This run uses the IHP SG13G2 PDK with a modified .lib file. The gates' delay, capacitance and power values were changed, so the results differ from those of the original IHP SG13G2. The other PDK files (.lef, .gds, wire RC) are unchanged.

## src/rtl/regfile_pkg.sv

```systemverilog
// Shared types and default sizing for the multi-port register file.
package regfile_pkg;

   typedef enum logic {CLEAR = 1'b0, READY = 1'b1} rf_state_t;

   localparam int DEF_DATA_W = 32;
   localparam int DEF_ADDR_W = 4;
   localparam int DEF_NUM_RD = 3;
   localparam int DEF_PC_IDX = 15;

endpackage

```

## src/rtl/rf_read_port.sv

```systemverilog
// One read port: zero/PC/bypass/array priority mux plus busy-flag lookup.
module rf_read_port
   import regfile_pkg::*;
#(
   parameter int DATA_W      = DEF_DATA_W,
   parameter int ADDR_W      = DEF_ADDR_W,
   parameter int PC_IDX      = DEF_PC_IDX,
   parameter int ZERO_REG_EN = 1
) (
   input  logic                           active,
   input  logic [ADDR_W-1:0]              addr,
   input  logic                           wr_en,
   input  logic [ADDR_W-1:0]              wr_addr,
   input  logic [DATA_W-1:0]              wr_data,
   input  logic [DATA_W-1:0]              pc_val,
   input  logic [(2**ADDR_W)*DATA_W-1:0]  regs,
   input  logic [(2**ADDR_W)-1:0]         busy_vec,
   output logic [DATA_W-1:0]              data,
   output logic                           busy
);

   localparam logic [ADDR_W-1:0] PC_A = ADDR_W'(PC_IDX);

   // Nothing leaks out while the clear engine owns the array.
   always_comb begin
      data = '0;
      if (active) begin
         if (ZERO_REG_EN != 0 && addr == '0)
            data = '0;
         else if (addr == PC_A)
            data = pc_val;
         else if (wr_en && wr_addr == addr)
            data = wr_data;
         else
            data = regs[int'(addr)*DATA_W +: DATA_W];
      end
   end

   assign busy = active ? busy_vec[addr] : 1'b0;

endmodule

```

## src/rtl/reg_file_mp.sv

```systemverilog
// Multi-read-port register file with clear engine, PC alias and busy scoreboard.
module reg_file_mp
   import regfile_pkg::*;
#(
   parameter int DATA_W      = DEF_DATA_W,
   parameter int ADDR_W      = DEF_ADDR_W,
   parameter int NUM_RD      = DEF_NUM_RD,
   parameter int PC_IDX      = DEF_PC_IDX,
   parameter int ZERO_REG_EN = 1
) (
   input  logic                       clk,
   input  logic                       rst,
   input  logic                       wr_en,
   input  logic [ADDR_W-1:0]          wr_addr,
   input  logic [DATA_W-1:0]          wr_data,
   input  logic [DATA_W-1:0]          pc_val,
   input  logic [NUM_RD*ADDR_W-1:0]   rd_addr,
   output logic [NUM_RD*DATA_W-1:0]   rd_data,
   output logic [NUM_RD-1:0]          rd_busy,
   input  logic                       sb_set_en,
   input  logic [ADDR_W-1:0]          sb_set_addr,
   input  logic                       clear_req,
   output logic                       ready,
   output rf_state_t                  fsm_state
);

   localparam int NUM_REGS = 2**ADDR_W;
   localparam logic [ADDR_W-1:0] PC_A   = ADDR_W'(PC_IDX);
   localparam logic [ADDR_W-1:0] LAST_A = ADDR_W'(NUM_REGS-1);
   // Indices whose busy flag is hard-wired to zero.
   localparam logic [NUM_REGS-1:0] FIXED =
      (NUM_REGS'(1) << PC_IDX) | ((ZERO_REG_EN != 0) ? NUM_REGS'(1) : '0);

   rf_state_t               state;
   logic [ADDR_W-1:0]       clr_cnt;
   logic                    ready_q;
   logic [NUM_REGS-1:0]     busy;
   logic [NUM_REGS*DATA_W-1:0] mem;
   logic                    wr_ok;
   logic                    is_ready;

   assign is_ready  = (state == READY);
   assign ready     = ready_q;
   assign fsm_state = state;
   assign wr_ok     = !(ZERO_REG_EN != 0 && wr_addr == '0) && (wr_addr != PC_A);

   always_ff @(posedge clk or negedge rst) begin
      if (!rst) begin
         state   <= CLEAR;
         clr_cnt <= '0;
         ready_q <= 1'b0;
         busy    <= '0;
      end else begin
         case (state)
            CLEAR: begin
               clr_cnt <= clr_cnt + 1'b1;
               if (clr_cnt == LAST_A) begin
                  state   <= READY;
                  ready_q <= 1'b1;
               end
            end
            READY: begin
               if (clear_req) begin
                  state   <= CLEAR;
                  clr_cnt <= '0;
                  ready_q <= 1'b0;
                  busy    <= '0;
               end else begin
                  // A newly issued producer supersedes a completing write.
                  for (int i = 0; i < NUM_REGS; i++) begin
                     if (!FIXED[i] && sb_set_en && sb_set_addr == ADDR_W'(i))
                        busy[i] <= 1'b1;
                     else if (wr_en && wr_addr == ADDR_W'(i))
                        busy[i] <= 1'b0;
                  end
               end
            end
            default: begin
               state   <= CLEAR;
               clr_cnt <= '0;
               ready_q <= 1'b0;
            end
         endcase
      end
   end

   // Storage has no reset; the clear engine is the only way it gets zeroed.
   always_ff @(posedge clk) begin
      if (state == CLEAR)
         mem[int'(clr_cnt)*DATA_W +: DATA_W] <= '0;
      else if (wr_en && !clear_req && wr_ok)
         mem[int'(wr_addr)*DATA_W +: DATA_W] <= wr_data;
   end

   for (genvar k = 0; k < NUM_RD; k++) begin : g_rd
      rf_read_port #(
         .DATA_W      (DATA_W),
         .ADDR_W      (ADDR_W),
         .PC_IDX      (PC_IDX),
         .ZERO_REG_EN (ZERO_REG_EN)
      ) u_port (
         .active   (is_ready),
         .addr     (rd_addr[k*ADDR_W +: ADDR_W]),
         .wr_en    (wr_en),
         .wr_addr  (wr_addr),
         .wr_data  (wr_data),
         .pc_val   (pc_val),
         .regs     (mem),
         .busy_vec (busy),
         .data     (rd_data[k*DATA_W +: DATA_W]),
         .busy     (rd_busy[k])
      );
   end

endmodule

```

## config.mk

```make
export PLATFORM = ihp-sg13g2
export DESIGN_NAME = reg_file_mp
export DESIGN_NICKNAME = d
export VERILOG_FILES = /design/src/rtl/regfile_pkg.sv /design/src/rtl/rf_read_port.sv /design/src/rtl/reg_file_mp.sv
export SDC_FILE = /design/constraint.sdc
export NUM_CORES = 1
export LEC_CHECK = 0
export BUFFER_PORTS_ARGS = -buffer_cell sg13g2_buf_2
export CORE_MARGIN = 20
export CORE_UTILIZATION = 35
export CTS_BUF_LIST = sg13g2_buf_8
export DETAILED_ROUTE_END_ITERATION = 16
export LIB_FILES = /design/modified/sg13g2_stdcell_typ_1p20V_25C.lib
export PLACE_DENSITY = 0.52
export SYNTH_ARGS = -nofsm -noshare
export SYNTH_HDL_FRONTEND = slang
export SYNTH_SLANG_ARGS = --single-unit
```

## constraint.sdc

```tcl
create_clock -name clk -period 7.5 [get_ports clk]
set_input_delay 1.5 -clock clk [delete_from_list [all_inputs] [get_ports clk]]
set_output_delay 1.5 -clock clk [all_outputs]
set_load 0.05 [all_outputs]
```

## ihp-sg13g2_excerpts/config.mk

```make
# Excerpt of ihp-sg13g2/config.mk
# A value set with ?= is a default, which the design's own settings replace.
export DONT_USE_CELLS += \
sg13g2_lgcp_1 \
sg13g2_sighold \
sg13g2_slgcp_1 \
sg13g2_dfrbp_2
export MIN_ROUTING_LAYER    ?= Metal2
export MAX_ROUTING_LAYER    ?= Metal5
```

## ihp-sg13g2_excerpts/tech.lef

```lef
# Excerpt of ihp-sg13g2/lef/sg13g2_tech.lef
LAYER Metal1
  TYPE ROUTING ;
  DIRECTION HORIZONTAL ;
  PITCH 0.42 ;
  WIDTH 0.16 ;
END Metal1
LAYER Metal2
  TYPE ROUTING ;
  DIRECTION VERTICAL ;
  PITCH 0.48 ;
  WIDTH 0.20 ;
END Metal2
LAYER Metal3
  TYPE ROUTING ;
  DIRECTION HORIZONTAL ;
  PITCH 0.42 ;
  WIDTH 0.20 ;
END Metal3
LAYER Metal4
  TYPE ROUTING ;
  DIRECTION VERTICAL ;
  PITCH 0.48 ;
  WIDTH 0.20 ;
END Metal4
LAYER Metal5
  TYPE ROUTING ;
  DIRECTION HORIZONTAL ;
  PITCH 0.42 ;
  WIDTH 0.20 ;
END Metal5
# Excerpt of ihp-sg13g2/lef/sg13g2_stdcell.lef
SITE CoreSite
  CLASS CORE ;
  SIZE 0.48 BY 3.78 ;
END CoreSite
```

## ihp-sg13g2_excerpts/setRC.tcl

```tcl
# Excerpt of ihp-sg13g2/setRC.tcl
# Resistance in kohm and capacitance in pF, per um of wire. Final timing uses extracted values instead.
set_layer_rc -layer Metal2 -resistance 2.53519E-03 -capacitance 1.69121E-04
set_layer_rc -layer Metal3 -resistance 1.54329E-03 -capacitance 1.82832E-04
set_layer_rc -layer Metal4 -resistance 6.31424E-04 -capacitance 1.66454E-04
set_layer_rc -layer Metal5 -resistance 6.84051E-04 -capacitance 8.57431E-05
set_wire_rc -signal -resistance 2.07259E-03 -capacitance 1.73072E-04
set_wire_rc -clock -resistance 2.48603E-03 -capacitance 1.44812E-04
```

## ihp-sg13g2_excerpts/modified/cells.lib

```liberty
/* modified .lib: these are not the original PDK's values */
/* Excerpt of the modified library that the flow read. Cells: for some kinds of gate, the type with
   the most total area after synthesis of the first run. Some cells of the worst setup path after
   synthesis of the first run are included. Some of that path's arcs have their delay table, with
   only the index points near the path's slews and loads. The other tables are samples, cut to their
   first index points. Other cells, attributes and tables are omitted. */
/* /design/modified/sg13g2_stdcell_typ_1p20V_25C.lib (modified) */
library (sg13g2_stdcell_typ_1p20V_25C) {
  delay_model : table_lookup;
  capacitive_load_unit (1,pf);
  leakage_power_unit : "1pW";
  time_unit : "1ns";
  voltage_unit : "1V";
  nom_voltage : 1.2;
  power_lut_template (POWER_7x7ds1) {
    variable_1 : input_transition_time;
    variable_2 : total_output_net_capacitance;
  }
  lu_table_template (TIMING_DELAY_7x7ds1) {
    variable_1 : input_net_transition;
    variable_2 : total_output_net_capacitance;
  }
  power_lut_template (passive_POWER_7x1ds1) {
    variable_1 : input_transition_time;
  }
  cell (sg13g2_a21o_1) {
    area : 12.7008;
    cell_leakage_power : 153.547;
    pin (X) {
      direction : "output";
      function : "((A1*A2)+B1)";
      timing () {
        related_pin : "A1";
        timing_sense : positive_unate;
        timing_type : combinational;
        cell_rise (TIMING_DELAY_7x7ds1) {
          index_1 ("0.0186, 0.0966");
          index_2 ("0.001, 0.0234, 0.039");
          values ( \
            "0.0953071, 0.178723, 0.230658", \
            "0.137639, 0.221202, 0.273112" \
          );
        }
      }
      internal_power () {
        related_pin : "B1";
        rise_power (POWER_7x7ds1) {
          index_1 ("0.0186, 0.0966");
          index_2 ("0.001, 0.0234, 0.039");
          values ( \
            "0.00417602, 0.00445407, 0.00445503", \
            "0.00393812, 0.00417411, 0.0042637" \
          );
        }
      }
    }
    pin (A1) {
      direction : "input";
      capacitance : 0.00203818;
    }
    pin (A2) {
      direction : "input";
      capacitance : 0.00210551;
    }
    pin (B1) {
      direction : "input";
      capacitance : 0.00197372;
    }
  }
  cell (sg13g2_and2_1) {
    area : 9.072;
    cell_leakage_power : 231.185;
    pin (X) {
      direction : "output";
      function : "(A*B)";
      timing () {
        related_pin : "B";
        timing_sense : positive_unate;
        timing_type : combinational;
        cell_fall (TIMING_DELAY_7x7ds1) {
          index_1 ("0.0186, 0.0966, 0.174");
          index_2 ("0.001, 0.0234");
          values ( \
            "0.109986, 0.211157", \
            "0.174285, 0.27748", \
            "0.216343, 0.321951" \
          );
        }
      }
    }
    pin (A) {
      direction : "input";
      capacitance : 0.00200862;
    }
    pin (B) {
      direction : "input";
      capacitance : 0.00200353;
    }
  }
  cell (sg13g2_buf_1) {
    area : 7.2576;
    cell_leakage_power : 130.174;
    pin (X) {
      direction : "output";
      function : "A";
    }
    pin (A) {
      direction : "input";
      capacitance : 0.00199178;
    }
  }
  cell (sg13g2_buf_2) {
    area : 9.072;
    pin (X) {
      direction : "output";
      function : "A";
      timing () {
        related_pin : "A";
        timing_sense : positive_unate;
        timing_type : combinational;
        cell_fall (TIMING_DELAY_7x7ds1) {
          index_1 ("0.0186, 0.0966");
          index_2 ("0.001, 0.0468");
          values ( \
            "0.113549, 0.227976", \
            "0.181031, 0.297877" \
          );
        }
      }
    }
    pin (A) {
      direction : "input";
      capacitance : 0.00230495;
    }
  }
  cell (sg13g2_buf_4) {
    area : 14.5152;
    pin (X) {
      direction : "output";
      function : "A";
      timing () {
        related_pin : "A";
        timing_sense : positive_unate;
        timing_type : combinational;
        cell_fall (TIMING_DELAY_7x7ds1) {
          index_1 ("0.0186, 0.0966");
          index_2 ("0.001, 0.0936");
          values ( \
            "0.116147, 0.235562", \
            "0.185712, 0.307002" \
          );
        }
      }
    }
    pin (A) {
      direction : "input";
      capacitance : 0.00325789;
    }
  }
  cell (sg13g2_buf_8) {
    area : 23.5872;
    pin (X) {
      direction : "output";
      function : "A";
      timing () {
        related_pin : "A";
        timing_sense : positive_unate;
        timing_type : combinational;
        cell_fall (TIMING_DELAY_7x7ds1) {
          index_1 ("0.0186, 0.0966");
          index_2 ("0.001, 0.1872, 0.312");
          values ( \
            "0.117256, 0.239166, 0.305602", \
            "0.186368, 0.310529, 0.377076" \
          );
        }
      }
    }
    pin (A) {
      direction : "input";
      capacitance : 0.00753789;
    }
  }
  cell (sg13g2_dfrbpq_1) {
    area : 48.9888;
    cell_leakage_power : 536.042;
    pin (Q) {
      direction : "output";
      function : "IQ";
      timing () {
        related_pin : "CLK";
        timing_sense : non_unate;
        timing_type : rising_edge;
        cell_rise (TIMING_DELAY_7x7ds1) {
          index_1 ("0.0186, 0.0966");
          index_2 ("0.001, 0.0234");
          values ( \
            "0.2204, 0.312394", \
            "0.273375, 0.36618" \
          );
        }
      }
    }
    pin (CLK) {
      direction : "input";
      capacitance : 0.00213265;
      internal_power () {
        rise_power (passive_POWER_7x1ds1) {
          index_1 ("0.0186, 0.0966");
          values ( \
            "0.0125934, 0.012153" \
          );
        }
      }
    }
    pin (D) {
      direction : "input";
      capacitance : 0.00109311;
    }
    pin (RESET_B) {
      direction : "input";
      capacitance : 0.00391673;
    }
    ff (IQ,IQN) {
      clear : "RESET_B'";
      clocked_on : "CLK";
      next_state : "D";
    }
  }
  cell (sg13g2_inv_1) {
    area : 5.4432;
    cell_leakage_power : 90.7246;
    pin (Y) {
      direction : "output";
      function : "!(A)";
      timing () {
        related_pin : "A";
        timing_sense : negative_unate;
        timing_type : combinational;
        cell_rise (TIMING_DELAY_7x7ds1) {
          index_1 ("0.0186, 0.0966, 0.174");
          index_2 ("0.001, 0.0234");
          values ( \
            "0.0277623, 0.114611", \
            "0.0537751, 0.171962", \
            "0.0667701, 0.217391" \
          );
        }
      }
    }
    pin (A) {
      direction : "input";
      capacitance : 0.0025807;
    }
  }
  cell (sg13g2_mux4_1) {
    area : 38.1024;
    cell_leakage_power : 660.264;
    pin (X) {
      direction : "output";
      function : "(A0*(!S0*!S1))+(A1*(S0*!S1))+(A2*(!S0*S1))+(A3*(S0*S1))";
      timing () {
        related_pin : "A0";
        timing_sense : positive_unate;
        timing_type : combinational;
        cell_rise (TIMING_DELAY_7x7ds1) {
          index_1 ("0.0186, 0.0966, 0.174");
          index_2 ("0.001, 0.0234");
          values ( \
            "0.232363, 0.367026", \
            "0.288054, 0.422944", \
            "0.334625, 0.471118" \
          );
        }
      }
      internal_power () {
        related_pin : "S1";
        rise_power (POWER_7x7ds1) {
          index_1 ("0.0186, 0.0966, 0.174");
          index_2 ("0.001, 0.0234, 0.039");
          values ( \
            "0.00765956, 0.00796774, 0.00801481", \
            "0.00796177, 0.00833504, 0.00835955", \
            "0.00824187, 0.0085242, 0.00859836" \
          );
        }
      }
    }
    pin (A0) {
      direction : "input";
      capacitance : 0.00300499;
    }
    pin (A1) {
      direction : "input";
      capacitance : 0.00298052;
    }
    pin (A2) {
      direction : "input";
      capacitance : 0.00300353;
    }
    pin (A3) {
      direction : "input";
      capacitance : 0.00307023;
    }
    pin (S0) {
      direction : "input";
      capacitance : 0.00890868;
    }
    pin (S1) {
      direction : "input";
      capacitance : 0.00541949;
    }
  }
  cell (sg13g2_nand2_1) {
    area : 7.2576;
    cell_leakage_power : 99.1196;
    pin (Y) {
      direction : "output";
      function : "!(A*B)";
    }
    pin (A) {
      direction : "input";
      capacitance : 0.00219331;
    }
    pin (B) {
      direction : "input";
      capacitance : 0.00226337;
    }
  }
  cell (sg13g2_nand2_2) {
    area : 10.8864;
    pin (Y) {
      direction : "output";
      function : "!(A*B)";
      timing () {
        related_pin : "B";
        timing_sense : negative_unate;
        timing_type : combinational;
        cell_fall (TIMING_DELAY_7x7ds1) {
          index_1 ("0.0186, 0.0966");
          index_2 ("0.001, 0.0468");
          values ( \
            "0.0630548, 0.250388", \
            "0.107828, 0.319888" \
          );
        }
      }
    }
    pin (A) {
      direction : "input";
      capacitance : 0.00424963;
    }
    pin (B) {
      direction : "input";
      capacitance : 0.00434198;
    }
  }
  cell (sg13g2_nor2_1) {
    area : 7.2576;
    pin (Y) {
      direction : "output";
      function : "!(A+B)";
      timing () {
        related_pin : "A";
        timing_sense : negative_unate;
        timing_type : combinational;
        cell_rise (TIMING_DELAY_7x7ds1) {
          index_1 ("0.0186, 0.0966, 0.174");
          index_2 ("0.001, 0.0234");
          values ( \
            "0.0444648, 0.183292", \
            "0.0695472, 0.216282", \
            "0.0831761, 0.245068" \
          );
        }
      }
    }
    pin (A) {
      direction : "input";
      capacitance : 0.00325353;
    }
    pin (B) {
      direction : "input";
      capacitance : 0.00312339;
    }
  }
  cell (sg13g2_nor3_2) {
    area : 16.3296;
    cell_leakage_power : 215.424;
    pin (Y) {
      direction : "output";
      function : "!(A+B+C)";
    }
    pin (A) {
      direction : "input";
      capacitance : 0.00616287;
    }
    pin (B) {
      direction : "input";
      capacitance : 0.00615443;
    }
    pin (C) {
      direction : "input";
      capacitance : 0.00596188;
    }
  }
  cell (sg13g2_o21ai_1) {
    area : 9.072;
    cell_leakage_power : 130.439;
    pin (Y) {
      direction : "output";
      function : "!((A1+A2)*B1)";
      timing () {
        related_pin : "A1";
        timing_sense : negative_unate;
        timing_type : combinational;
        cell_rise (TIMING_DELAY_7x7ds1) {
          index_1 ("0.0186, 0.0966");
          index_2 ("0.0234, 0.039, 0.0648, 0.108");
          values ( \
            "0.371221, 0.549433, 0.84331, 1.33591", \
            "0.425013, 0.603696, 0.897987, 1.39021" \
          );
        }
      }
    }
    pin (A1) {
      direction : "input";
      capacitance : 0.0028321;
    }
    pin (A2) {
      direction : "input";
      capacitance : 0.0028061;
    }
    pin (B1) {
      direction : "input";
      capacitance : 0.00269609;
    }
  }
  cell (sg13g2_or2_1) {
    area : 9.072;
    cell_leakage_power : 150.512;
    pin (X) {
      direction : "output";
      function : "(A+B)";
      timing () {
        related_pin : "A";
        timing_sense : positive_unate;
        timing_type : combinational;
        cell_rise (TIMING_DELAY_7x7ds1) {
          index_1 ("0.0186, 0.0966");
          index_2 ("0.001, 0.0234");
          values ( \
            "0.0563667, 0.122341", \
            "0.0935304, 0.160028" \
          );
        }
      }
    }
    pin (A) {
      direction : "input";
      capacitance : 0.001975;
    }
    pin (B) {
      direction : "input";
      capacitance : 0.0018377;
    }
  }
  cell (sg13g2_tiehi) {
    area : 7.2576;
    cell_leakage_power : 65.6147;
    pin (L_HI) {
      direction : "output";
      function : "1";
    }
  }
  cell (sg13g2_xnor2_1) {
    area : 14.5152;
    cell_leakage_power : 253.197;
    pin (Y) {
      direction : "output";
      function : "!(A^B)";
      timing () {
        related_pin : "A";
        timing_sense : non_unate;
        timing_type : combinational;
        cell_rise (TIMING_DELAY_7x7ds1) {
          index_1 ("0.0186, 0.0966");
          index_2 ("0.001, 0.0234, 0.039");
          values ( \
            "0.0625555, 0.214377, 0.317799", \
            "0.0942285, 0.25137, 0.355211" \
          );
        }
      }
    }
    pin (A) {
      direction : "input";
      capacitance : 0.00556557;
    }
    pin (B) {
      direction : "input";
      capacitance : 0.00503743;
    }
  }
}
```

(results with the modified .lib)
## Word level (Yosys, flattened, before mapping)

Index checks and enable logic that the tools add are counted.

- Output and inout port bits: 101
- Input port bits: 89
- Bits in registers: 534

- Eq/ne operators: 40
- Bitwise logic cells: 1
- Reductions and logical operators: 75
- Mux-type cells: 64
- Add/subtract/negate cells: 3
- Shifts and indexed selects: 7
- $lt $le $gt $ge: 3

Operator list:

| kind | number |
|---|---|
| variable part select 512 x 10 -> 32 bit | 3 |
| bitwise mux 512 bit | 2 |
| two-way mux 512 bit | 2 |
| variable shift 32 x 33 -> 512 bit (first input constant) | 2 |
| variable part select 32 x 33 -> 512 bit | 1 |
| variable part select 32 x 33 -> 512 bit (first input constant) | 1 |
| two-way mux 32 bit | 12 |
| == test 4 bit (second input constant) | 19 |
| negator 9 -> 33 bit | 2 |
| nonzero test 3 bit | 14 |
| two-way mux 1 bit | 40 |
| logical AND 1 bit | 36 |
| AND reduction 2 bit | 17 |
| == test 4 x 3 -> 1 bit (second input constant) | 8 |
| == test 4 x 2 -> 1 bit (second input constant) | 4 |
| logical NOT 4 bit | 4 |
| two-way mux 16 bit | 1 |
| < comparator 4 x 5 -> 1 bit (second input constant) | 3 |
| binary-select mux 1 bit (select 4 bit) | 3 |
| == test 4 bit | 3 |
| == test 4 x 1 -> 1 bit (second input constant) | 2 |
| one-hot mux 4 bit (2 select lines) | 1 |
| adder 4 x 1 -> 4 bit (second input constant) | 1 |
| two-way mux 4 bit | 1 |
| 7 further kinds | 11 |

## Longest topological paths before layout

Gate-level depths: netlist of the first run.

- Depth after elaboration: 6
- Mapped depth: 11
- Gate-level depth less buffers: 5

## Cells and area by module

A second synthesis of the first run with hierarchy kept.

- Cells, all modules: 3517
- Area, all modules: 69776.3 µm²

By module, submodules not included:

| module | cells each | area each (µm²) | sequential area each (µm²) | instances |
|---|---|---|---|---|
| reg_file_mp | 1942 | 42546.8 | 26062.0 | 1 |
| rf_read_port (g_rd[1].u_port ...) | 579 | 9474.6 | 0.0 | 2 |
| rf_read_port (g_rd[0].u_port) | 417 | 8280.3 | 0.0 | 1 |

## Worst setup path after synthesis of the first run

OpenSTA, ideal clock, no wires.

- Path kind: input to output
- Start point: input rd_addr[5]
- End point: output rd_data[32]
- Cell stages on the path: 10
- Path buffers: 5
- Arrival: 3511 ps
- Slack: 2489 ps
- Required time: 6000 ps
- Path through: buf_8 > and2_1 > buf_8 > and3_1 > buf_2 > nor2_1 > buf_8 > nand2_2 > buf_4 > o21ai_1

- Cells in the longest elaborated chain, start to end: 6
- Elaborated cells on any way between the ends: 9
- Classes of those cells: eq/ne (2); shift (1); mux (4); reduce/logical (2)

Ends and longest elaborated chain:

| what | RTL line | source |
|---|---|---|
| from (decl) | reg_file_mp.sv:17 | `input logic [NUM_RD*ADDR_W-1:0] rd_addr,` |
| parallel branches: the longest is 4 deep, another holds variable part select 512 x 10 -> 32 bit | - |  |
| two-way mux 32 bit * | rf_read_port.sv:28 | `if (ZERO_REG_EN != 0 && addr == '0)` |
| two-way mux 32 bit * | rf_read_port.sv:27 | `if (active) begin` |
| to (decl) | reg_file_mp.sv:18 | `output logic [NUM_RD*DATA_W-1:0] rd_data,` |

Every way passes the cells marked *.

## Worst setup path after layout of the first run

- Start point: input rd_addr[1]
- End point: output rd_data[11]

Same word-level chain as after synthesis.

## Use of the excerpt's cells after synthesis of the first run

Cells by type:

| cell | number | area of all instances (µm²) |
|---|---|---|
| dfrbpq_1 | 532 | 26062.0 |
| mux4_1 | 328 | 12497.6 |
| a21o_1 | 339 | 4305.6 |
| buf_1 | 588 | 4267.5 |
| nor3_2 | 163 | 2661.7 |
| buf_8 | 102 | 2405.9 |
| o21ai_1 | 224 | 2032.1 |
| buf_4 | 130 | 1887.0 |
| nor2_1 | 249 | 1807.1 |
| nand2_1 | 231 | 1676.5 |
| buf_2 | 145 | 1315.4 |
| and2_1 | 64 | 580.6 |
| inv_1 | 54 | 293.9 |
| xnor2_1 | 10 | 145.2 |
| or2_1 | 4 | 36.3 |
| nand2_2 | 1 | 10.9 |
| tiehi | 1 | 7.3 |
| types not in the excerpt (20) | 847 | 12023.7 |
| total | 4012 | 74016.3 |

## Worst setup path after synthesis of the first run, arc by arc

OpenSTA, ideal clock, no wires.

- Path kind: input to output
- Arrival at the input port: 1.5000 ns

Arcs:

| cell | arc | transitions | input slew (ns) | load (pF) | cell delay (ns) |
|---|---|---|---|---|---|
| buf_8 | A to X | fall to fall | 0.0000 | 0.0205 | 0.1135 |
| and2_1 | B to X | fall to fall | 0.0422 | 0.0074 | 0.1586 |
| buf_8 | A to X | fall to fall | 0.0617 | 0.0174 | 0.1663 |
| and3_1 | C to X | fall to fall | 0.0440 | 0.0023 | 0.1521 |
| buf_2 | A to X | fall to fall | 0.0374 | 0.0098 | 0.1518 |
| nor2_1 | A to Y | fall to rise | 0.0540 | 0.0077 | 0.0982 |
| buf_8 | A to X | rise to rise | 0.0947 | 0.0282 | 0.1926 |
| nand2_2 | B to Y | rise to fall | 0.0574 | 0.0031 | 0.0945 |
| buf_4 | A to X | fall to fall | 0.0586 | 0.0219 | 0.1790 |
| o21ai_1 | A1 to Y | fall to rise | 0.0611 | 0.0500 | 0.7044 |

- Arrival: 3.5110 ns
- Required time: 6.0000 ns
- Slack: 2.4890 ns

(results with the modified .lib)
==> results.yml, run 1 <==
cts:
  cts_sinks: 532
  insertion_delay_ns: 0.83
  post-cts-setup-buffers: 0
  tritoncts: "built"
  clockBufferDepth: 3
  root_buffer: "buf_8"
  htreeDepth: 4
  ctsResizeCount: 0
  path_clk_slew_ns: 0.07
  holdBufCountCts: 0
  cts_buffers: 86
sta:
  layout_min_cycle_time_ns: 6.85
  rsz0062_at_grt: "false"
  finalSetupViolations: 0
  tightest_slew_ns: 1.67
  fmax_ghz: 0.146
  skew_ns: 0.0365
  hold_viol: 0
  finalSetupTns_ns: 0
  whs_ns: 0.404
  min_period_over_period_pct: 91.4
  drv_fanout: 2
  slew_violations: 0
  max_slew_margin_pct: 33.3
min_path:
  hold_depth: 1
  hp-start: "mem[493]"
  hold_path.class: "register to register"
  hold_end: "mem[493]"
run_status:
  violations: "fanout limit"
  status: "complete, but fails checks"
finish:
  num-fill-cells: 13200
  drive_gt1_share_pct: 12.2
  regArea_um2: 26100
  multiInputGateArea_um2: 36400
  areaGrowthSynthToFinish_pct: 1.21
  postLayoutCoreUtil_pct: 36.0
  nets: 4450
global_route:
  grt_pass1_vias: 31400
  grt_pass1_wl_um: 295000
  grt_antenna_before_repair: 3
  gr-total-overflow: 0
  grt_max_degree: 17
  grt_usage_pct: 10.8
pwr:
  p_per_area_nw_per_um2: 108
  p_leak_nw: 9830
  ir_drop_mv: 3.89
  comb_power_share_pct: 20.4
  swShare_pct: 22.5
  clkPwrFrac_pct: 22.9
  power_switching_mw: 1.82
  seqPwrFrac_pct: 56.7
  internal_power_mw: 6.29
worst_setup_path:
  r2r-end: "mem[379]"
  timing.rr.start: "fsm_state"
  worstSetupPathType: "input pin to output port"
  reg2reg_slack_ns: 3.60
  worstPathRequired_ns: 6.00
  arrival_ns: 5.35
  cp_max_fo: 12
  startpoint_type: "input pin"
  reg2regPathDepth: 8
  end_kind: "output port"
synthesis:
  yosysTopAreaCell: "dfrbpq_1"
  syn_inst: 4012
  synthFlopType: "dfrbpq_1"
  synthTopCellsByArea: "dfrbpq_1 35%, mux4_1 17%, mux2_1 6.9%"
  yosysSeqAreaShare_pct: 35.2
  syn_area_um2: 74000
  ys_ff_latch: 532
  yosys_warnings: 1
  ys_types: 37
  synth_top_area_share_pct: 35.2
  syn_area_per_cell_um2: 18.5
routing:
  drc_errors: 0
  vias: 31300
  wirelength_um: 216000
  vias_per_cell: 7.13
  wl_per_cell_um: 49.2
  drtIter0Drc: 2143
  ant_nets: 0
  dr.pass1.iters: 4
floorplanning:
  die-area_um2: 250000
  die_h_um: 500
  start_util_pct: 35.5
  die_w_um: 500
  n_tap_cell: 0
  num_io_pins: 190
  core_um2: 208000
  std_cell_rows: 120
run:
  cap_violations: 0
placement:
  portBuffers: 189
  routabilityCongestion: 0.504
  hpwl_um: 170000
## cells in the final DEF, fill, tap and decap left out, drive strengths merged, types with 69 or more instances in the layout
| master | count |
|---|---|
| a22oi | 152 |
| dfrbpq | 532 |
| mux2 | 282 |
| o21ai | 224 |
| nor2b | 69 |
| nand2 | 232 |
| buf | 843 |
| a21o | 339 |
| nor3 | 298 |
| mux4 | 328 |
| nor2 | 249 |
| tiehi | 512 |
## layout make-up
type                            count  area share, %
Inverter                           56          0.412
Clock inverter                     10         0.0848
Multi-Input combinational cell   2428           48.6
Tie cell                          512           4.96
Sequential cell                   532           34.8
Clock buffer                       98           3.09
Timing Repair Buffer              745           8.05
Antenna cell                        4         0.0291
## power groups by stage
stage / clock network, mW / logic (mW) / registers, mW
final: 1.86 / 1.65 / 4.61
after global routing: 1.97 / 1.77 / 4.61
after CTS: 1.86 / 1.65 / 4.60
after detailed placement: 0 / 1.64 / 4.69
after global placement: 0 / 1.64 / 4.69
after floorplan: 0 / 1.50 / 4.62
## sequential cells by signal, indices dropped and copies added (netlist names)
| register | cells |
|---|---|
| busy | 14 |
| clr_cnt | 4 |
| fsm_state | 1 |
| mem | 512 |
| ready | 1 |
## layer usage
metal	vias up	track usage (%)	share of wire, %	wire [um]
Metal1	14900	-	-	-
Metal2	15300	25.0	49	105000
Metal3	985	18.4	47	101000
Metal4	37	0.607	4.5	9670
Metal5	-	0.0283	0.18	389
## Yosys cell counts (26+ instances only)
master    number
mux2_1       282
nor4_1        35
buf_16        30
buf_2        145
dfrbpq_1     532
a21o_1       339
buf_4        130
and2_1        64
nor2b_1       67
nor2_1       249
buf_8        102
nor3_2       163
nand2_1      231
nor3_1       135
and4_1        26
buf_1        588
a22oi_1      152
a21oi_1       43
o21ai_1      224
mux4_1       328
inv_1         54
## worst max-delay path, stage by stage
cell and delay [ns]:
buf_2 0.20, buf_1 0.50, nand4_1 0.38, buf_1 1.15, buf_1 0.69, nand2_1 0.21
o21ai_1 0.23, a21o_1 0.19, buf_2 0.28
## worst max-delay path by stage
stage	from	to	cells past startpoint
finish	rd_addr[1]	rd_data[11]	9
global route	rd_addr[1]	rd_data[11]	9
CTS	rd_addr[1]	rd_data[11]	9
detailed placement	rd_addr[1]	rd_data[15]	9
global placement	rd_addr[1]	rd_data[11]	9
floorplan	rd_addr[5]	rd_data[32]	10
## kinds of logic after synthesis
family                 after synthesis  share of synthesized area [%]
buffers and inverters             1051                           15.6
AO/OA/AOI/OAI                      780                           11.7
other                                1                        0.00981
flip-flops                         532                           35.2
XOR/XNOR                            15                          0.294
AND/OR/NAND/NOR                   1023                           13.3
multiplexers                       610                           23.8
## metrics by stage
| step | std cells | worst slack (ns) | total power, mW | instance area [um2] |
|---|---|---|---|---|
| 3_5_place_dp | 4273 | 0.542 | 6.33 | 72500 |
| 2_1_floorplan | 4523 | 2.49 | 6.12 | 77700 |
| 5_1_grt | 4381 | 0.191 | 8.35 | 74900 |
| 4_1_cts | 4381 | 0.524 | 8.11 | 74900 |
| 3_3_place_gp | 4273 | 0.444 | 6.33 | 72500 |
| 6_report | 4385 | 0.649 | 8.12 | 74900 |
No activity file was read; power rests on OpenSTA's default activity.
==> inputs of run 2 (changes only) <==
--- a/config.mk
+++ b/config.mk
@@ -6,12 +6,12 @@
 export NUM_CORES = 1
 export LEC_CHECK = 0
 export BUFFER_PORTS_ARGS = -buffer_cell sg13g2_buf_2
-export CORE_MARGIN = 20
-export CORE_UTILIZATION = 35
+export CORE_UTILIZATION = 45
 export CTS_BUF_LIST = sg13g2_buf_8
 export DETAILED_ROUTE_END_ITERATION = 16
 export LIB_FILES = /design/modified/sg13g2_stdcell_typ_1p20V_25C.lib
-export PLACE_DENSITY = 0.52
+export PLACE_DENSITY = 0.64
+export SLEW_MARGIN = 20
 export SYNTH_ARGS = -nofsm -noshare
 export SYNTH_HDL_FRONTEND = slang
 export SYNTH_SLANG_ARGS = --single-unit
(results with the modified .lib)
==> results.yml, run 2 (synthesis results as in run 1) <==
finish:
  drive_gt1_share_pct: 12.0
  nets: 4436
  postLayoutCoreUtil_pct: 46.0
  final_common_cell: "dfrbpq_1"
  num-fill-cells: 9391
  diodes: 0
  top_register: "mem"
  areaGrowthSynthToFinish_pct: 0.909
  largest_registers: "mem: 512 flops, busy: 14 flops, clr_cnt: 4 flops"
  mostFrequentLayoutCells: "532 x dfrbpq_1, 512 x tiehi, 480 x buf_1"
  fin_area_um2: 74700
  largest_register_ff_count: 512
worst_setup_path:
  cp_cell_sequence: "buf_2 -> xnor2_1 -> nand3_1 -> nor2_1 -> buf_2 -> a221oi_1 -> buf_2"
  max_stage_delay_ns: 1.18
  slowest_stage: "nand3_1"
  cp_max_fo: 8
  end_kind: "output port"
  startpoint_type: "input pin"
  worstSetupPathType: "input pin to output port"
  worstPathRequired_ns: 6.00
  crit_path_frequent_cell: "buf_2"
  arrival_ns: 5.62
global_route:
  grt_usage_pct: 13.0
  grt_pass1_vias: 31600
  grt_antenna_before_repair: 2
  grt_max_degree: 17
  gr-total-overflow: 0
  grt_pass1_wl_um: 280000
routing:
  drc_errors: 0
  drtIter0Drc: 2818
  wl_per_cell_um: 45.7
  dr.pass1.iters: 5
  vias_per_cell: 7.35
  wirelength_um: 199000
  vias: 32100
  ant_nets: 0
cts:
  holdBufCountCts: 0
  htreeDepth: 4
  cts_buffers: 84
  post-cts-setup-buffers: 0
  ctsResizeCount: 0
  cts_sinks: 532
  tritoncts: "built"
  root_buffer: "buf_8"
  clockBufferDepth: 3
  path_clk_slew_ns: 0.06
  insertion_delay_ns: 0.81
placement:
  postPlaceCellArea_um2: 72400
  portBuffers: 189
  routabilityCongestion: 0.517
  hpwl_um: 157000
floorplanning:
  num_io_pins: 190
  die_h_um: 441
  std_cell_rows: 106
  die-area_um2: 194000
  core_um2: 162000
  die_w_um: 441
  start_util_pct: 45.6
  n_tap_cell: 0
sta:
  min_period_over_period_pct: 95.0
  rsz0062_at_grt: "false"
  finalSetupTns_ns: 0
  finalSetupViolations: 0
  tightest_slew_ns: 1.61
  whs_ns: 0.408
  drv_fanout: 1
  fmax_ghz: 0.140
  layout_min_cycle_time_ns: 7.12
  skew_ns: 0.0219
  max_slew_margin_pct: 35.9
  hold_viol: 0
  slew_violations: 0
min_path:
  hold_path.class: "register to register"
pwr:
  p_per_area_nw_per_um2: 108
  ir_drop_mv: 2.39
  p_leak_nw: 6640
  finalPower_mw: 8.04
run_status:
  status: "complete, but fails checks"
  violations: "fanout limit"
run:
  cap_violations: 0
## run 2: cell types whose count changed in the layout (fill, tap and decap cells not counted)
cell,delta
buf_1,-3
buf_8,-3
inv_1,-5
antennanp,-4
inv_4,-1
buf_2,-7
inv_2,-1
## run 2: report_power, final
group          total [mW]  switching (mW)  internal, mW
Combinational        1.61           0.961         0.645
Clock                1.82           0.711          1.10
Sequential           4.62           0.102          4.51
Total                8.04            1.77          6.26
## run 2: routing by layer
layer	global-route usage (%)	routed length [um]	up-vias
Metal4	0.871	14200	65
Metal1	-	-	14800
Metal3	21.4	90900	1570
Metal2	30.3	93300	15600
Metal5	0.157	1020	-
## run 2: final timing paths
| path | cells past startpoint | end | slack (ns) | from |
|---|---|---|---|---|
| setup / recovery | 7 | rd_data[82] | 0.38 | rd_addr[8] |
| hold / removal | 1 | mem[498] | 0.41 | mem[498] |
| setup reg to reg | 11 | mem[212] | 2.87 | fsm_state |
| hold reg to reg | 1 | mem[498] | 0.41 | mem[498] |
| max in group asynchronous | 2 | clr_cnt[1] | 5.87 | rst |
| min in group asynchronous | 1 | ready | 1.09 | rst |
## run 2: final cells by class
type	count	area, um2	area share (%)
Clock inverter	3	18.1	0.0243
Clock buffer	97	2290	3.06
Multi-Input combinational cell	2428	36400	48.7
Inverter	56	308	0.413
Sequential cell	532	26100	34.9
Timing Repair Buffer	733	5890	7.89
Tie cell	512	3720	4.97
## run 2: metrics by stage
stage | setup slack (ns) | cells
3_5_place_dp | 0.126 | 4261
2_1_floorplan | 2.49 | 4523
3_3_place_gp | 0.155 | 4261
6_report | 0.376 | 4361
5_1_grt | 0.00181 | 4361
4_1_cts | 0.119 | 4361
## run 2: critical path: cells and delay by family
family	cells	cell delay, ns
compound gates	1	0.21
xor+xnor	1	0.25
simple gates	2	2.27
buf+inv	3	1.39
==> inputs of run 3 (changes only) <==
--- a/config.mk
+++ b/config.mk
@@ -6,11 +6,13 @@
 export NUM_CORES = 1
 export LEC_CHECK = 0
 export BUFFER_PORTS_ARGS = -buffer_cell sg13g2_buf_2
+export CELL_PAD_IN_SITES_DETAIL_PLACEMENT = 1
+export CELL_PAD_IN_SITES_GLOBAL_PLACEMENT = 2
 export CORE_UTILIZATION = 45
 export CTS_BUF_LIST = sg13g2_buf_8
 export DETAILED_ROUTE_END_ITERATION = 16
 export LIB_FILES = /design/modified/sg13g2_stdcell_typ_1p20V_25C.lib
-export PLACE_DENSITY = 0.64
+export PLACE_DENSITY = 0.85
 export SLEW_MARGIN = 20
 export SYNTH_ARGS = -nofsm -noshare
 export SYNTH_HDL_FRONTEND = slang
(results with the modified .lib)
==> results.yml, run 3 (synthesis results as in run 1) <==
placement:
  portBuffers: 189
  routabilityCongestion: 0.536
  hpwl_um: 168000
  postPlaceCellArea_um2: 72600
  dp_worst_setup_slack_ns: 0.554
floorplanning:
  num_io_pins: 190
  core_um2: 162000
  die_h_um: 441
  n_tap_cell: 0
  std_cell_rows: 106
  die_w_um: 441
  start_util_pct: 45.6
  die-area_um2: 194000
cts:
  post-cts-setup-buffers: 0
  clockBufferDepth: 3
  root_buffer: "buf_8"
  holdBufCountCts: 0
  htreeDepth: 4
  cts_sinks: 532
  path_clk_slew_ns: 0.06
  ctsResizeCount: 0
  insertion_delay_ns: 0.80
  cts_buffers: 84
  tritoncts: "built"
finish:
  postLayoutCoreUtil_pct: 46.2
  num-fill-cells: 10700
  fin_area_um2: 74900
  mostFrequentLayoutCells: "532 x dfrbpq_1, 512 x tiehi, 490 x buf_1"
  areaGrowthSynthToFinish_pct: 1.24
  largest_register_ff_count: 512
  drive_gt1_share_pct: 12.1
  nets: 4452
  largest_registers: "mem: 512 flops, busy: 14 flops, clr_cnt: 4 flops"
  final_common_cell: "dfrbpq_1"
  top_register: "mem"
global_route:
  grt_pass1_vias: 32000
  grt_max_degree: 17
  gr-total-overflow: 0
  grt_pass1_wl_um: 293000
  grt_antenna_before_repair: 3
  grt_usage_pct: 13.6
sta:
  drv_fanout: 2
  fmax_ghz: 0.145
  rsz0062_at_grt: "false"
  finalSetupViolations: 0
  setup_ws_ns: 0.595
  finalSetupTns_ns: 0
  skew_ns: 0.0255
  min_period_over_period_pct: 92.1
  hold_viol: 0
  layout_min_cycle_time_ns: 6.91
  slew_violations: 0
  tightest_slew_ns: 1.60
  max_slew_margin_pct: 36.0
worst_setup_path:
  startpoint_type: "input pin"
  timing.rr.start: "fsm_state"
  worstSetupPathType: "input pin to output port"
  startpoint: "rd_addr[5]"
  cp_max_fo: 8
  end_kind: "output port"
  worstPathRequired_ns: 6.00
  arrival_ns: 5.41
run_status:
  violations: "fanout limit"
  status: "complete, but fails checks"
routing:
  drtIter0Drc: 2353
  drc_errors: 0
  drt-metal2-wl_um: 101000
  wirelength_um: 210000
  route.metal3.wl_um: 96400
  ant_nets: 0
  dr.pass1.iters: 7
  wl_per_cell_um: 47.9
  vias_per_cell: 7.20
  wl_metal4_um: 11700
  vias: 31600
pwr:
  p_leak_nw: 6200
  ir_drop_mv: 3.78
  finalPower_mw: 8.10
  p_per_area_nw_per_um2: 108
min_path:
  hp-start: "mem[500]"
  hold_path.class: "register to register"
run:
  cap_violations: 0
[run 3: cell type report]
type / count / area [um2] / area share, %
Timing Repair Buffer: 749 / 6090 / 8.12
Clock buffer: 98 / 2310 / 3.08
Clock inverter: 1 / 5.44 / 0.00726
Inverter: 56 / 308 / 0.412
Antenna cell: 8 / 43.5 / 0.0581
Tie cell: 512 / 3720 / 4.96
Sequential cell: 532 / 26100 / 34.8
Multi-Input combinational cell: 2428 / 36400 / 48.6
[run 3: path summary, 6_finish.rpt]
path | endpoint | slack, ns | depth (start not counted)
max | rd_data[42] | 0.59 | 10
min | mem[500] | 0.42 | 1
max reg2reg | mem[434] | 3.64 | 8
min reg2reg | mem[500] | 0.42 | 1
max in group asynchronous | busy[12] | 5.89 | 2
min in group asynchronous | ready | 1.09 | 1
[run 3: stage by stage]
step,instances,hold slack (ns)
floorplan,4523,0.362
global placement,4276,0.383
detailed placement,4276,0.391
CTS,4375,0.414
global route,4376,0.429
finish,4384,0.420
[run 3: where the power goes]
| group | internal [mW] | total (mW) | switching, mW |
|---|---|---|---|
| Combinational | 0.657 | 1.64 | 0.984 |
| Sequential | 4.51 | 4.61 | 0.101 |
| Clock | 1.11 | 1.84 | 0.721 |
| Total | 6.28 | 8.10 | 1.81 |
[run 3: routing by layer]
layer	GRT usage, %	share of wire [%]
Metal2	31.8	48
Metal3	22.6	46
Metal4	1.01	5.6
Metal5	0.0922	0.31
[run 3: critical path, cell delays in order]
cell,delay (ns)
buf_2,0.18
buf_1,0.56
buf_1,0.64
buf_1,0.59
buf_1,0.51
mux2_1,0.39
a22oi_1,0.11
and4_1,0.39
o21ai_1,0.20
buf_2,0.33
